$ cat src/rtl/stream_pair_scheduler.sv
// stream_pair_scheduler: packet-granular round-robin merge of two AXI-Stream
// inputs onto one registered output stream, with packet and frame accounting.
// A grant covers PACKET_SIZE accepted beats. The next grant is chosen on the
// edge that accepts the last beat, so back-to-back packets have no bubble.
module stream_pair_scheduler #(
    parameter int DW          = 128,
    parameter int PACKET_SIZE = 2,
    parameter int FRAME_SIZE  = 256,
    parameter int CNT_W       = 32
) (
    input  logic             clk,
    input  logic             resetn,
    input  logic             enable,
    input  logic [DW-1:0]    axis_in1_tdata,
    input  logic             axis_in1_tvalid,
    output logic             axis_in1_tready,
    input  logic [DW-1:0]    axis_in2_tdata,
    input  logic             axis_in2_tvalid,
    output logic             axis_in2_tready,
    output logic [DW-1:0]    axis_out_tdata,
    output logic             axis_out_tvalid,
    input  logic             axis_out_tready,
    output logic             axis_out_tsrc,
    output logic             axis_out_tlast,
    output logic [CNT_W-1:0] packet_count,
    output logic             frame_done
);

    localparam int BW = (PACKET_SIZE > 1) ? $clog2(PACKET_SIZE) : 1;
    localparam int FW = (FRAME_SIZE > 1) ? $clog2(FRAME_SIZE) : 1;
    localparam logic [BW-1:0] LAST_BEAT       = BW'(PACKET_SIZE - 1);
    localparam logic [FW-1:0] LAST_FRAME_BEAT = FW'(FRAME_SIZE - 1);

    typedef enum logic [1:0] {
        IDLE = 2'd0,
        GNT1 = 2'd1,
        GNT2 = 2'd2
    } state_t;

    state_t        state_reg, state_next;
    logic [1:0]    last_grant_reg, last_grant_next;   // 1 = in1, 2 = in2
    logic [BW-1:0] beat_cnt_reg;
    logic [FW-1:0] frame_cnt_reg;

    logic out_free;
    logic accept1;
    logic accept2;
    logic accept;
    logic last_beat;
    logic out_hs;

    // The output register can take a new beat when empty or draining this cycle.
    assign out_free        = !axis_out_tvalid || axis_out_tready;
    assign axis_in1_tready = (state_reg == GNT1) && out_free;
    assign axis_in2_tready = (state_reg == GNT2) && out_free;
    assign accept1         = axis_in1_tvalid && axis_in1_tready;
    assign accept2         = axis_in2_tvalid && axis_in2_tready;
    assign accept          = accept1 || accept2;
    assign last_beat       = (beat_cnt_reg == LAST_BEAT);
    assign out_hs          = axis_out_tvalid && axis_out_tready;

    // Arbitrate when idle or when the last beat of a packet is being accepted.
    always_comb begin
        state_next      = state_reg;
        last_grant_next = last_grant_reg;
        if ((state_reg == IDLE) || (accept && last_beat)) begin
            if (!enable) begin
                state_next = IDLE;
            end else if (axis_in1_tvalid && axis_in2_tvalid) begin
                if (last_grant_reg == 2'd2) begin
                    state_next      = GNT1;
                    last_grant_next = 2'd1;
                end else begin
                    state_next      = GNT2;
                    last_grant_next = 2'd2;
                end
            end else if (axis_in1_tvalid) begin
                state_next      = GNT1;
                last_grant_next = 2'd1;
            end else if (axis_in2_tvalid) begin
                state_next      = GNT2;
                last_grant_next = 2'd2;
            end else begin
                state_next = IDLE;
            end
        end
    end

    // Grant state, round-robin memory and beat position within the packet.
    always_ff @(posedge clk or negedge resetn) begin
        if (!resetn) begin
            state_reg      <= IDLE;
            last_grant_reg <= 2'd2;
            beat_cnt_reg   <= '0;
        end else begin
            state_reg      <= state_next;
            last_grant_reg <= last_grant_next;
            if (accept) begin
                beat_cnt_reg <= last_beat ? '0 : beat_cnt_reg + BW'(1);
            end
        end
    end

    // Output register: load on accept, empty on a handshake, hold while stalled.
    always_ff @(posedge clk or negedge resetn) begin
        if (!resetn) begin
            axis_out_tdata  <= '0;
            axis_out_tvalid <= 1'b0;
            axis_out_tsrc   <= 1'b0;
            axis_out_tlast  <= 1'b0;
            packet_count    <= '0;
        end else begin
            if (accept) begin
                axis_out_tdata  <= accept2 ? axis_in2_tdata : axis_in1_tdata;
                axis_out_tsrc   <= accept2;
                axis_out_tlast  <= last_beat;
                axis_out_tvalid <= 1'b1;
                if (last_beat) begin
                    packet_count <= packet_count + CNT_W'(1);
                end
            end else if (axis_out_tready) begin
                axis_out_tvalid <= 1'b0;
            end
        end
    end

    // Frame accounting on output handshakes; frame_done pulses after the last one.
    always_ff @(posedge clk or negedge resetn) begin
        if (!resetn) begin
            frame_cnt_reg <= '0;
            frame_done    <= 1'b0;
        end else begin
            frame_done <= 1'b0;
            if (out_hs) begin
                if (frame_cnt_reg == LAST_FRAME_BEAT) begin
                    frame_cnt_reg <= '0;
                    frame_done    <= 1'b1;
                end else begin
                    frame_cnt_reg <= frame_cnt_reg + FW'(1);
                end
            end
        end
    end

endmodule

$ cat config.mk
export PLATFORM = asap7
export DESIGN_NAME = stream_pair_scheduler
export DESIGN_NICKNAME = d
export VERILOG_FILES = /design/src/rtl/stream_pair_scheduler.sv
export SDC_FILE = /design/constraint.sdc
export NUM_CORES = 1
export LEC_CHECK = 0
export BUFFER_PORTS_ARGS = -buffer_cell BUFx4_ASAP7_75t_R
export CAP_MARGIN = 20
export CORE_MARGIN = 1
export CORE_UTILIZATION = 47
export CORNER = WC
export CTS_CLUSTER_DIAMETER = 10
export DETAILED_ROUTE_END_ITERATION = 6
export GPL_TIMING_DRIVEN = 0
export HOLD_SLACK_MARGIN = 10.0
export PLACE_DENSITY = 0.77
export REMOVE_ABC_BUFFERS = 1
export SLEW_MARGIN = 20
export SYNTH_ARGS = -nofsm -noshare
export SYNTH_HDL_FRONTEND = slang
export SYNTH_SLANG_ARGS = --single-unit
$ cat constraint.sdc
# times in ps, capacitances in fF
create_clock -name clk -period 550 [get_ports clk]
set_input_delay 55 -clock clk [delete_from_list [all_inputs] [get_ports clk]]
set_output_delay 55 -clock clk [all_outputs]
set_load 0.5 [all_outputs]
==> reports/qor.json, run 1 <==
{
  "run_status": {
    "run_status": "completed"
  },
  "cells_and_area": {
    "areaGrowthSynthToFinish_pct": 52.8,
    "num_antenna_cells": 0,
    "drive_above_1_share_pct": 46.3,
    "postLayoutCoreUtil_pct": 72.5,
    "post_layout_nets": 2076,
    "number_of_fill_cells_in_the_layout": 1499,
    "postLayoutCellArea_um2": 217,
    "largest_register_ff_count": 128
  },
  "sta": {
    "grt_setup_unrepaired": "false",
    "achievable-frequency_mhz": 1870,
    "worst_slew_pin_slew_ps": 203,
    "setup_tns_ps": 0,
    "layout_worst_path_cycle_share_pct": 97.3,
    "maxSlewHeadroom_pct": 36.6,
    "setup_violations": 0,
    "post_route_hold_slack_ps": 17.6,
    "clock-skew-final_ps": 9.64,
    "drv_slew": 0,
    "finalHoldViolCount": 0,
    "min_period_ps": 535,
    "final_worst_slack_ps": 15.0
  },
  "floorplanning": {
    "top_level_ports": 428,
    "initial_utilization_pct": 47.5,
    "die_x_um": 19.4,
    "die_h_um": 19.4,
    "floorplan.die_area_um2": 376,
    "count_of_standard_cell_rows": 64,
    "coreArea_um2": 300
  },
  "worst_setup_path": {
    "critical_path_required_ps": 642,
    "path_max_fanout": 20,
    "critical_path.startpoint_type": "flip-flop",
    "r2r_setup_slack_ps": 15,
    "timing.rr.end": "axis_out_tdata[104]",
    "timing.critical_path.arrival_ps": 627,
    "reg2reg_depth": 10,
    "end_kind": "flip-flop",
    "rr_startpoint": "axis_out_tvalid",
    "critical_path_type": "flip-flop to flip-flop"
  },
  "route": {
    "final_antenna_net_count": 0,
    "drt_first_pass_iters": 4,
    "routed_via_density": 6.52,
    "drt_iter0_markers": 341,
    "routed_wire_length_per_instance_um": 2.11,
    "finalWirelength_um": 4130,
    "dr_vias": 12748,
    "post-route-drc-count": 0
  },
  "power": {
    "switching_share_pct": 33.9,
    "leakage_uw": 2.42,
    "clockPowerShare_pct": 13.7,
    "peakVddDrop_v": 0.00333,
    "power_density_mw_per_mm2": 8280,
    "p_switching_uw": 610,
    "cellInternalPower_uw": 1190,
    "seqPwrFrac_pct": 32.4,
    "combPwrFrac_pct": 54.0
  },
  "synth": {
    "number_of_instances_in_the_synthesized_netlist": 1069,
    "yosys.cell_count.top_type": "DFFASRHQNx1",
    "post_synth_num_cell_types": 27,
    "yosysTopAreaCell": "DFFASRHQNx1",
    "synth_top_cells_by_area": "DFFASRHQNx1 (47%), OA21x2 (9.3%), NAND2x1 (8.2%)",
    "dominant_register_cell_in_the_synthesized_netlist": "DFFASRHQNx1",
    "synth.cells.most_frequent": "DFFASRHQNx1 (177), INVx1 (174), NAND2x1 (134)",
    "synth.yosys.warnings": 1,
    "netlist.area_leader.share_pct": 47.2,
    "synth_area_um2": 142,
    "yosys_register_bits": 177,
    "post_synth.cell_area_avg_um2": 0.133,
    "synth_async_sr_flop_share_pct": 100,
    "synth_sequential_area_ratio_pct": 47.2
  },
  "clock_tree": {
    "clock_latency_ps": 127,
    "cts_made_buffers": 17,
    "cts_buffer_depth": 2,
    "clk_pin_slew_worst_paths_ps": 30,
    "cts_root_buf": "BUFx4",
    "clock_tree.htree_level_count": 4,
    "tritoncts": "done",
    "cts.sink_count": 177
  },
  "hold_path": {
    "min_path_type": "input port to flip-flop",
    "worstHoldPathCells": 4,
    "worst_hold_path.endpoint": "axis_out_tdata[98]",
    "hold_start": "axis_in2_tdata[98]"
  },
  "global_routing": {
    "grt_pass1_vias": 12055,
    "global_route.usage.total_pct": 13.2,
    "grt_first_pass_wirelength_um": 6340,
    "grt_max_degree": 70,
    "grt_overflow": 0
  },
  "place": {
    "io_buffer_count": 427,
    "gp_congestion": 0.597,
    "dp_worst_setup_slack_ps": -208,
    "dpl_cell_area_um2": 200,
    "dpl.hpwl_um": 3260
  },
  "flow_run": {
    "maximum_capacitance_violations": 0
  }
}
==> cell families after synthesis <==
logic type             after synthesis  synth area share, %
AO/OA/AOI/OAI                      274                 18.6
XOR/XNOR                            36                 4.12
buffers and inverters              250                 9.31
flip-flops                         177                 47.2
other                                1               0.0308
AND/OR/NAND/NOR                    331                 20.7
==> power by group through the flow <==
stage / clock [µW] / combinational [µW] / sequential [µW]
final: 246 / 971 / 582
after global routing: 257 / 1020 / 590
after CTS: 248 / 983 / 582
after detailed placement: 0 / 949 / 587
after global placement: 0 / 727 / 547
after floorplan: 0 / 521 / 564
==> layout make-up <==
class / count / area [µm²] / area share (%)
flip-flops and latches: 177 / 67.1 / 30.9
tie cells: 177 / 7.74 / 3.56
clock buffers: 17 / 3.37 / 1.55
multi-input cells: 641 / 61.9 / 28.5
repair buffers: 626 / 63.0 / 29.0
well taps: 128 / 3.73 / 1.72
clock inverters: 15 / 2.71 / 1.25
inverters: 174 / 7.63 / 3.51
==> critical path, stage by stage, from the launching register on <==
cell and delay (ps):
DFFASRHQNx1 94, OR2x2 45, AND3x2 32, BUFx4f 37, NAND2x2 27, BUFx6f 31
BUFx5 45, BUFx6f 40, BUFx4f 46, AO21x1 51, OA21x2 39
==> cell usage in the layout, fill, tap and decap left out, types with 2 or more instances in the layout <==
master,synthesis,routed
AND2x2,8,8
AND3x1,133,132
AO21x1,131,131
AO32x1,2,2
BUFx10,0,23
BUFx12f,0,5
BUFx16f,0,3
BUFx2,74,154
BUFx24,0,2
BUFx3,1,2
BUFx4,0,426
BUFx4f,0,13
BUFx6f,1,14
CKINVDCx5p33,0,3
DFFASRHQNx1,177,177
INVx1,174,173
INVx4,0,4
INVx8,0,3
NAND2x1,134,133
NOR2x1,9,9
OA21x2,130,130
OAI21x1,6,6
OR2x2,5,5
OR3x1,21,21
OR4x1,6,6
OR4x2,8,8
OR5x1,7,6
TIEHIx1,1,177
XNOR2x1,6,6
XNOR2x2,25,25
XOR2x2,5,5
==> worst max path at each step <==
stage                     depth (start not counted)  slack [ps]             from             endpoint
after floorplan                                   6       -1473     state_reg[0]    last_grant_reg[1]
after global placement                            7       -1994  axis_in2_tvalid    last_grant_reg[1]
after detailed placement                         14        -208  axis_in2_tvalid  axis_out_tdata[126]
after CTS                                        12         0.4     state_reg[1]  axis_out_tdata[109]
after global routing                             10          10  axis_out_tvalid  axis_out_tdata[104]
final                                            10          15  axis_out_tvalid  axis_out_tdata[104]
==> repair_timing <==
| item | 4_1_cts | 5_1_grt |
|---|---|---|
| hold endpoints to repair | 270 | 1 |
| hold buffers | 136 | 1 |
| pin swaps | 7 | 2 |
| gates cloned | 0 | 0 |
| endpoints found under the setup margin | 108 | 35 |
| gates resized for setup | 16 | 1 |
| setup buffers | 16 | 3 |
==> stage by stage <==
stage,instances,total power [µW]
2_1_floorplan,1169,1090
3_3_place_gp,1724,1270
3_5_place_dp,1776,1540
4_1_cts,1956,1810
5_1_grt,1955,1860
6_report,1955,1800
==> layer usage <==
layer | wire length (µm) | part of all wire [%] | vias up | global-route usage (%)
M1 | - | - | 4756 | -
M2 | 1300 | 31 | 6660 | 27.4
M3 | 1920 | 47 | 1078 | 25.0
M4 | 655 | 16 | 254 | 7.75
M5 | 256 | 6.2 | 0 | 5.18
M6 | 0 | 0 | 0 | 0
M7 | 0 | 0 | - | 0
Power figures use the tool's default switching activity.
==> run 2: changes to the inputs <==
--- a/config.mk
+++ b/config.mk
@@ -5,6 +5,7 @@
 export SDC_FILE = /design/constraint.sdc
 export NUM_CORES = 1
 export LEC_CHECK = 0
+export ABC_AREA = 1
 export BUFFER_PORTS_ARGS = -buffer_cell BUFx4_ASAP7_75t_R
 export CAP_MARGIN = 20
 export CORE_MARGIN = 1
==> run 2 against run 1 <==
Against the previous run:
- combinational power up 18%
- die area grew 4.6%
- critical path depth grew 2
- hold slack gained 1.7 ps
- wire length grew 46%
- register-to-register slack worse by 9 ps
- synthesized cell count down 3.9%
- critical endpoint is now axis_out_tdata[111]
- largest power group unchanged
==> reports/qor.json, run 2 <==
{
  "run_status": {
    "run_status": "completed"
  },
  "synth": {
    "synth_sequential_area_ratio_pct": 44.9,
    "synth_simple_gate_area_share_pct": 18.5,
    "yosys_register_bits": 177,
    "yosysTopAreaCell": "DFFASRHQNx1",
    "synth-compound-area-share_pct": 24.1,
    "post_synth.cell_area_avg_um2": 0.146,
    "post_synth_xor_area_fraction_pct": 3.54,
    "synth_async_sr_flop_share_pct": 100,
    "synth.yosys.warnings": 1,
    "synth.cells.most_frequent": "INVx1 (182), DFFASRHQNx1 (177), NAND2x1 (161)",
    "synth_area_um2": 149,
    "largest_family_of_logic_cells_by_synthesized_area": "compound AO/OA/AOI/OAI gates",
    "number_of_instances_in_the_synthesized_netlist": 1027,
    "synthAdderAreaFrac_pct": 0,
    "post_synth_num_cell_types": 31,
    "netlist.area_leader.share_pct": 44.9,
    "synth_top_cells_by_area": "DFFASRHQNx1 (45%), AOI22x1 (11%), OAI21x1 (9.8%)",
    "yosys.cell_count.top_type": "INVx1",
    "dominant_register_cell_in_the_synthesized_netlist": "DFFASRHQNx1"
  },
  "cells_and_area": {
    "layout_commonest_cell": "BUFx2",
    "number_of_fill_cells_in_the_layout": 1115,
    "postLayoutCoreUtil_pct": 82.2,
    "post_layout_nets": 2453,
    "layoutNonFillerInstCount": 2334,
    "num_antenna_cells": 0,
    "areaGrowthSynthToFinish_pct": 71.6,
    "postLayoutCellArea_um2": 256,
    "layout.cells.most_common_list": "BUFx2 (504), BUFx4 (427), INVx1 (181)",
    "drive_above_1_share_pct": 50.8,
    "largest_register_ff_count": 128
  },
  "worst_setup_path": {
    "timing.critical_path.arrival_ps": 637,
    "crit_slowest_cell": "DFFASRHQNx1",
    "critical_path.startpoint_type": "flip-flop",
    "chain_of_cells_forming_the_critical_path": "NOR2x2 -> BUFx6f -> NOR3x2 -> BUFx6f -> BUFx6f -> BUFx12f -> BUFx6f -> BUFx4f -> BUFx4f -> BUFx4f -> NAND2x1 -> AOI22x1",
    "critical_path_required_ps": 642,
    "critical_path_type": "flip-flop to flip-flop",
    "cp_common_cell": "BUFx6f",
    "critical_path.max_stage_delay_ps": 103,
    "path_max_fanout": 13,
    "end_kind": "flip-flop"
  },
  "sta": {
    "layout_worst_path_cycle_share_pct": 99.0,
    "achievable-frequency_mhz": 1840,
    "maxSlewHeadroom_pct": 22.8,
    "setup_violations": 0,
    "drv_slew": 0,
    "clock-skew-final_ps": 8.83,
    "min_period_ps": 544,
    "finalHoldViolCount": 0,
    "worst_slew_pin_slew_ps": 247
  },
  "clock_tree": {
    "cts_root_buf": "BUFx4",
    "clock_tree.htree_level_count": 4,
    "tritoncts": "done",
    "cts_buffer_depth": 2,
    "cts_made_buffers": 17,
    "clock_latency_ps": 129,
    "clk_pin_slew_worst_paths_ps": 27,
    "cts.sink_count": 177
  },
  "place": {
    "dpl.hpwl_um": 3680,
    "io_buffer_count": 427,
    "gp_congestion": 0.601,
    "dpl_cell_area_um2": 213,
    "dpl.cell_count": 1801
  },
  "route": {
    "final_antenna_net_count": 0,
    "routed-wl-m4_um": 881,
    "routed_via_density": 6.86,
    "post-route-drc-count": 0,
    "drt_iter0_markers": 295,
    "routed-wl-m3_um": 3070,
    "drt_first_pass_iters": 4,
    "routed_wire_length_per_instance_um": 2.59,
    "finalWirelength_um": 6050,
    "routedLengthm2_um": 1580,
    "dr_vias": 16009
  },
  "power": {
    "clockPowerShare_pct": 12.7,
    "leakage_uw": 3.06,
    "cellInternalPower_uw": 1270,
    "power_density_mw_per_mm2": 7900,
    "p_switching_uw": 751,
    "peakVddDrop_v": 0.00344,
    "seqPwrFrac_pct": 30.4,
    "switching_share_pct": 37.1,
    "combPwrFrac_pct": 56.9
  },
  "global_routing": {
    "global_route.usage.total_pct": 15.6,
    "grt_pass1_vias": 13868,
    "grt_max_degree": 59,
    "grt_first_pass_wirelength_um": 7570,
    "grt_overflow": 0
  },
  "floorplanning": {
    "initial_utilization_pct": 47.9,
    "count_of_standard_cell_rows": 65,
    "die_x_um": 19.8,
    "coreArea_um2": 312,
    "die_h_um": 19.8,
    "top_level_ports": 428,
    "floorplan.die_area_um2": 393
  },
  "flow_run": {
    "maximum_capacitance_violations": 0
  },
  "hold_path": {
    "min_path_type": "input port to async pin"
  }
}
run 2: cell types whose count changed in the layout (fill, tap and decap cells not counted), moves of 24 or more:
| cell | delta |
|---|---|
| AOI22x1 | +112 |
| NAND2x1 | +28 |
| OAI21x1 | +119 |
| AND3x1 | -127 |
| BUFx2 | +350 |
| NOR2x1 | +51 |
| OA21x2 | -127 |
| XNOR2x2 | -24 |
| AO21x1 | -110 |
| XOR2x2 | +27 |
run 2: path summary, 6_finish.rpt:
path | startpoint | to | slack (ps) | depth (start not counted)
worst max register to register | axis_out_tvalid | axis_out_tdata[111] | 6 | 12
max in group asynchronous | resetn | last_grant_reg[1] | 275 | 5
worst min-delay path | resetn | packet_count[0] | 19 | 3
worst min register to register | axis_out_tdata[66] | axis_out_tdata[66] | 83 | 1
worst max-delay path | axis_out_tvalid | axis_out_tdata[111] | 6 | 12
min in group clk | axis_in1_tdata[119] | axis_out_tdata[119] | 23 | 5
run 2: layer usage:
metal	track usage [%]	up-vias	part of all wire [%]
M2	29.4	8368	26
M1	-	5480	-
M7	0.202	-	0.50
M4	7.71	430	15
M5	7.26	10	8.0
M6	0	10	0.083
M3	32.1	1711	51
run 2: critical path, delay by kind of cell (launching register included):
kind | cells | cell delay [ps]
buf+inv | 8 | 290
compound gates | 1 | 24
simple gates | 3 | 77
flops | 1 | 103
run 2: kinds of logic (layout without fill, tap and decap cells):
logic type,Yosys count,after routing
AOI/OAI and AO/OA,284,284
other,1,177
DFF,177,177
and+or+nand+nor,288,289
xor gates and xnor gates,33,33
buffers and inverters,244,1244
run 2: repair_timing:
action / in CTS / in global routing
cloned: 1 / 0
pin swaps: 5 / 3
hold buffers: 370 / 122
setup buffers: 20 / 1
hold endpoints to repair: 259 / 93
gates resized for setup: 25 / 10
setup endpoints to repair: 147 / 61
run 2: final cells by class:
cell class | count | area [µm²] | area share [%]
inverter | 183 | 8.03 | 3.13
clock buffer | 22 | 4.30 | 1.68
multi-input combinational | 606 | 69.3 | 27.0
tie | 177 | 7.74 | 3.02
sequential | 177 | 67.1 | 26.2
tap | 130 | 3.79 | 1.48
clock inverter | 10 | 0.889 | 0.347
timing repair buffer | 1029 | 95.2 | 37.1
run 2: power groups by stage:
stage	Clock (µW)	Combinational, µW	Sequential [µW]
3_3_place_gp	0	1010	607
5_1_grt	266	1190	619
2_1_floorplan	0	706	597
6_report	257	1150	615
4_1_cts	253	1090	602
3_5_place_dp	0	928	610
run 2: per-stage QoR:
step | setup slack, ps | TNS [ps] | hold slack (ps) | power (µW)
floorplan | -1963 | -299082 | 12.2 | 1300
global placement | -2617 | -403063 | 82.3 | 1610
detailed placement | -352 | -21859 | 58.6 | 1540
CTS | 0.926 | 0 | -32.3 | 1940
global route | -5.07 | -15.4 | 15.5 | 2070
finish | 5.52 | 0 | 19.3 | 2020
==> run 3: changes to the inputs <==
--- a/config.mk
+++ b/config.mk
@@ -16,7 +16,6 @@
 export GPL_TIMING_DRIVEN = 0
 export HOLD_SLACK_MARGIN = 10.0
 export PLACE_DENSITY = 0.77
-export REMOVE_ABC_BUFFERS = 1
 export SLEW_MARGIN = 20
 export SYNTH_ARGS = -nofsm -noshare
 export SYNTH_HDL_FRONTEND = slang
==> run 3 against run 2 <==
Against the previous run:
- flip-flop and latch count stayed put
- combinational power is 7% lower
- clock skew is 0.38 ps lower
- die area stayed put
- first-iteration DRC count is 27% lower
- clock-buffer cell count is 2 higher
- highest routed layer unchanged
- wire length is 15% lower
- global-route usage is 1.3 points lower
- non-clock buffer count is 50 lower
==> reports/qor.json, run 3 (same netlist as run 2, synthesis figures left out) <==
{
  "cells_and_area": {
    "num_antenna_cells": 0,
    "areaGrowthSynthToFinish_pct": 64.6,
    "drive_above_1_share_pct": 49.5,
    "largest_register_ff_count": 128,
    "layout.cells.most_common_list": "BUFx2 (533), BUFx4 (427), INVx1 (182)",
    "postLayoutCellArea_um2": 246,
    "post_layout_nets": 2402,
    "layout_commonest_cell": "BUFx2",
    "postLayoutCoreUtil_pct": 78.9,
    "number_of_fill_cells_in_the_layout": 1344
  },
  "route": {
    "post-route-drc-count": 0,
    "drt_first_pass_iters": 6,
    "routed-wl-m4_um": 726,
    "drt_iter0_markers": 214,
    "routed_wire_length_per_instance_um": 2.26,
    "routed_via_density": 6.53,
    "routedLengthm2_um": 1560,
    "routed-wl-m3_um": 2490,
    "final_antenna_net_count": 0,
    "finalWirelength_um": 5140,
    "dr_vias": 14885
  },
  "clock_tree": {
    "cts_made_buffers": 17,
    "cts.sink_count": 177,
    "cts_root_buf": "BUFx4",
    "cts_buffer_depth": 2,
    "clock_latency_ps": 127,
    "tritoncts": "done",
    "clk_pin_slew_worst_paths_ps": 25,
    "clock_tree.htree_level_count": 4
  },
  "place": {
    "io_buffer_count": 427,
    "dp_worst_setup_slack_ps": 39.5,
    "dpl_cell_area_um2": 205,
    "gp_congestion": 0.627,
    "dpl.hpwl_um": 3420
  },
  "worst_setup_path": {
    "critical_path.top_delay_family": "buffers and inverters",
    "r2r_setup_slack_ps": 17,
    "cp_common_cell": "BUFx2",
    "critical_path_required_ps": 646,
    "worst-path-buf-inv": 4,
    "crit_slowest_cell": "DFFASRHQNx1",
    "critical_path_type": "flip-flop to flip-flop",
    "timing.rr.end": "axis_out_tdata[14]",
    "critical_path.max_stage_delay_ps": 117,
    "path_max_fanout": 10,
    "reg2reg_depth": 8,
    "critical_path.startpoint_type": "flip-flop",
    "rr_startpoint": "state_reg[1]",
    "end_kind": "flip-flop",
    "chain_of_cells_forming_the_critical_path": "INVx1 -> NAND2x2 -> NOR3x1 -> BUFx2 -> BUFx2 -> NAND2x1 -> AOI22x1 -> BUFx2",
    "timing.critical_path.arrival_ps": 629
  },
  "hold_path": {
    "min_path_type": "input port to flip-flop",
    "hold_start": "axis_out_tready",
    "worst_hold_path.endpoint": "axis_out_tvalid",
    "worstHoldPathCells": 5
  },
  "sta": {
    "setup_violations": 0,
    "drv_slew": 0,
    "post_route_hold_slack_ps": 16.5,
    "achievable-frequency_mhz": 1870,
    "maxSlewHeadroom_pct": 52.2,
    "min_period_ps": 533,
    "layout_worst_path_cycle_share_pct": 97.0,
    "finalHoldViolCount": 0,
    "worst_slew_pin_slew_ps": 153,
    "clock-skew-final_ps": 8.45,
    "final_worst_slack_ps": 16.5
  },
  "floorplanning": {
    "top_level_ports": 428,
    "coreArea_um2": 312,
    "floorplan.die_area_um2": 393,
    "count_of_standard_cell_rows": 65,
    "initial_utilization_pct": 47.9,
    "die_x_um": 19.8,
    "die_h_um": 19.8
  },
  "flow_run": {
    "maximum_capacitance_violations": 0
  },
  "global_routing": {
    "grt_pass1_vias": 13156,
    "global_route.usage.total_pct": 14.3,
    "grt_overflow": 0,
    "grt_first_pass_wirelength_um": 7050,
    "grt_max_degree": 67
  },
  "power": {
    "combPwrFrac_pct": 55.9,
    "switching_share_pct": 35.8,
    "peakVddDrop_v": 0.00286,
    "p_switching_uw": 688,
    "cellInternalPower_uw": 1230,
    "seqPwrFrac_pct": 31.7,
    "leakage_uw": 2.77,
    "clockPowerShare_pct": 12.4,
    "power_density_mw_per_mm2": 7810,
    "report.power.total_uw": 1920
  },
  "run_status": {
    "run_status": "completed"
  }
}
[run 3: cell count changes in the layout (fill, tap and decap cells not counted), sizes merged]
cell  previous run  this run
INV            193       187
BUF           1051      1003
NOR2            63        62
[run 3: stage by stage]
step	setup TNS, ps	std cells
after floorplan	0	1203
after CTS	0	2150
final	0	2279
after detailed placement	0	1762
after global placement	0	1760
after global routing	-0.0269	2279
[run 3: how the worst max path moves through the flow]
stage            startpoint                  to  cells after the start
3_5_place_dp   state_reg[1]  axis_out_tdata[96]                      7
3_3_place_gp   state_reg[1]  axis_out_tdata[96]                      7
2_1_floorplan  state_reg[1]   axis_out_tdata[0]                      7
6_report       state_reg[1]  axis_out_tdata[14]                      8
5_1_grt        state_reg[1]  axis_out_tdata[14]                      8
4_1_cts        state_reg[1]  axis_out_tdata[96]                      8
[run 3: cell type report]
cell class,count,area [µm²],area share [%]
Timing Repair Buffer,918,80.3,32.6
Multi-Input combinational cell,605,69.0,28.0
Inverter,183,8.02,3.26
Clock buffer,24,4.40,1.79
Tie cell,177,7.74,3.15
Buffer,61,5.34,2.17
Clock inverter,4,0.292,0.119
Sequential cell,177,67.1,27.3
Tap cell,130,3.79,1.54
[run 3: metal layers]
metal  up-vias  share of wire [%]  global-route usage, %
M1        5374                  -                      -
M2        7796                 30                   30.3
M3        1401                 48                   28.2
M4         308                 14                   6.11
M5           4                7.0                   5.49
M6           2                  0                      0
M7           -              0.078                  0.188
[run 3: what timing repair did]
item	CTS	global route
setup buffers	0	2
setup endpoints to repair	0	92
hold endpoints to repair	201	123
hold buffers	360	127
[run 3: power by group through the flow]
stage / clock [µW] / sequential (µW) / combinational (µW)
floorplan: 0 / 597 / 504
global placement: 0 / 608 / 839
detailed placement: 0 / 611 / 846
CTS: 239 / 605 / 1030
global route: 248 / 615 / 1120
finish: 239 / 608 / 1070
[run 3: worst min-delay path, stage by stage]
cell	delay, ps
BUFx2	20
BUFx4	34
NOR2x2	20
INVx1	21
NAND2x1	15
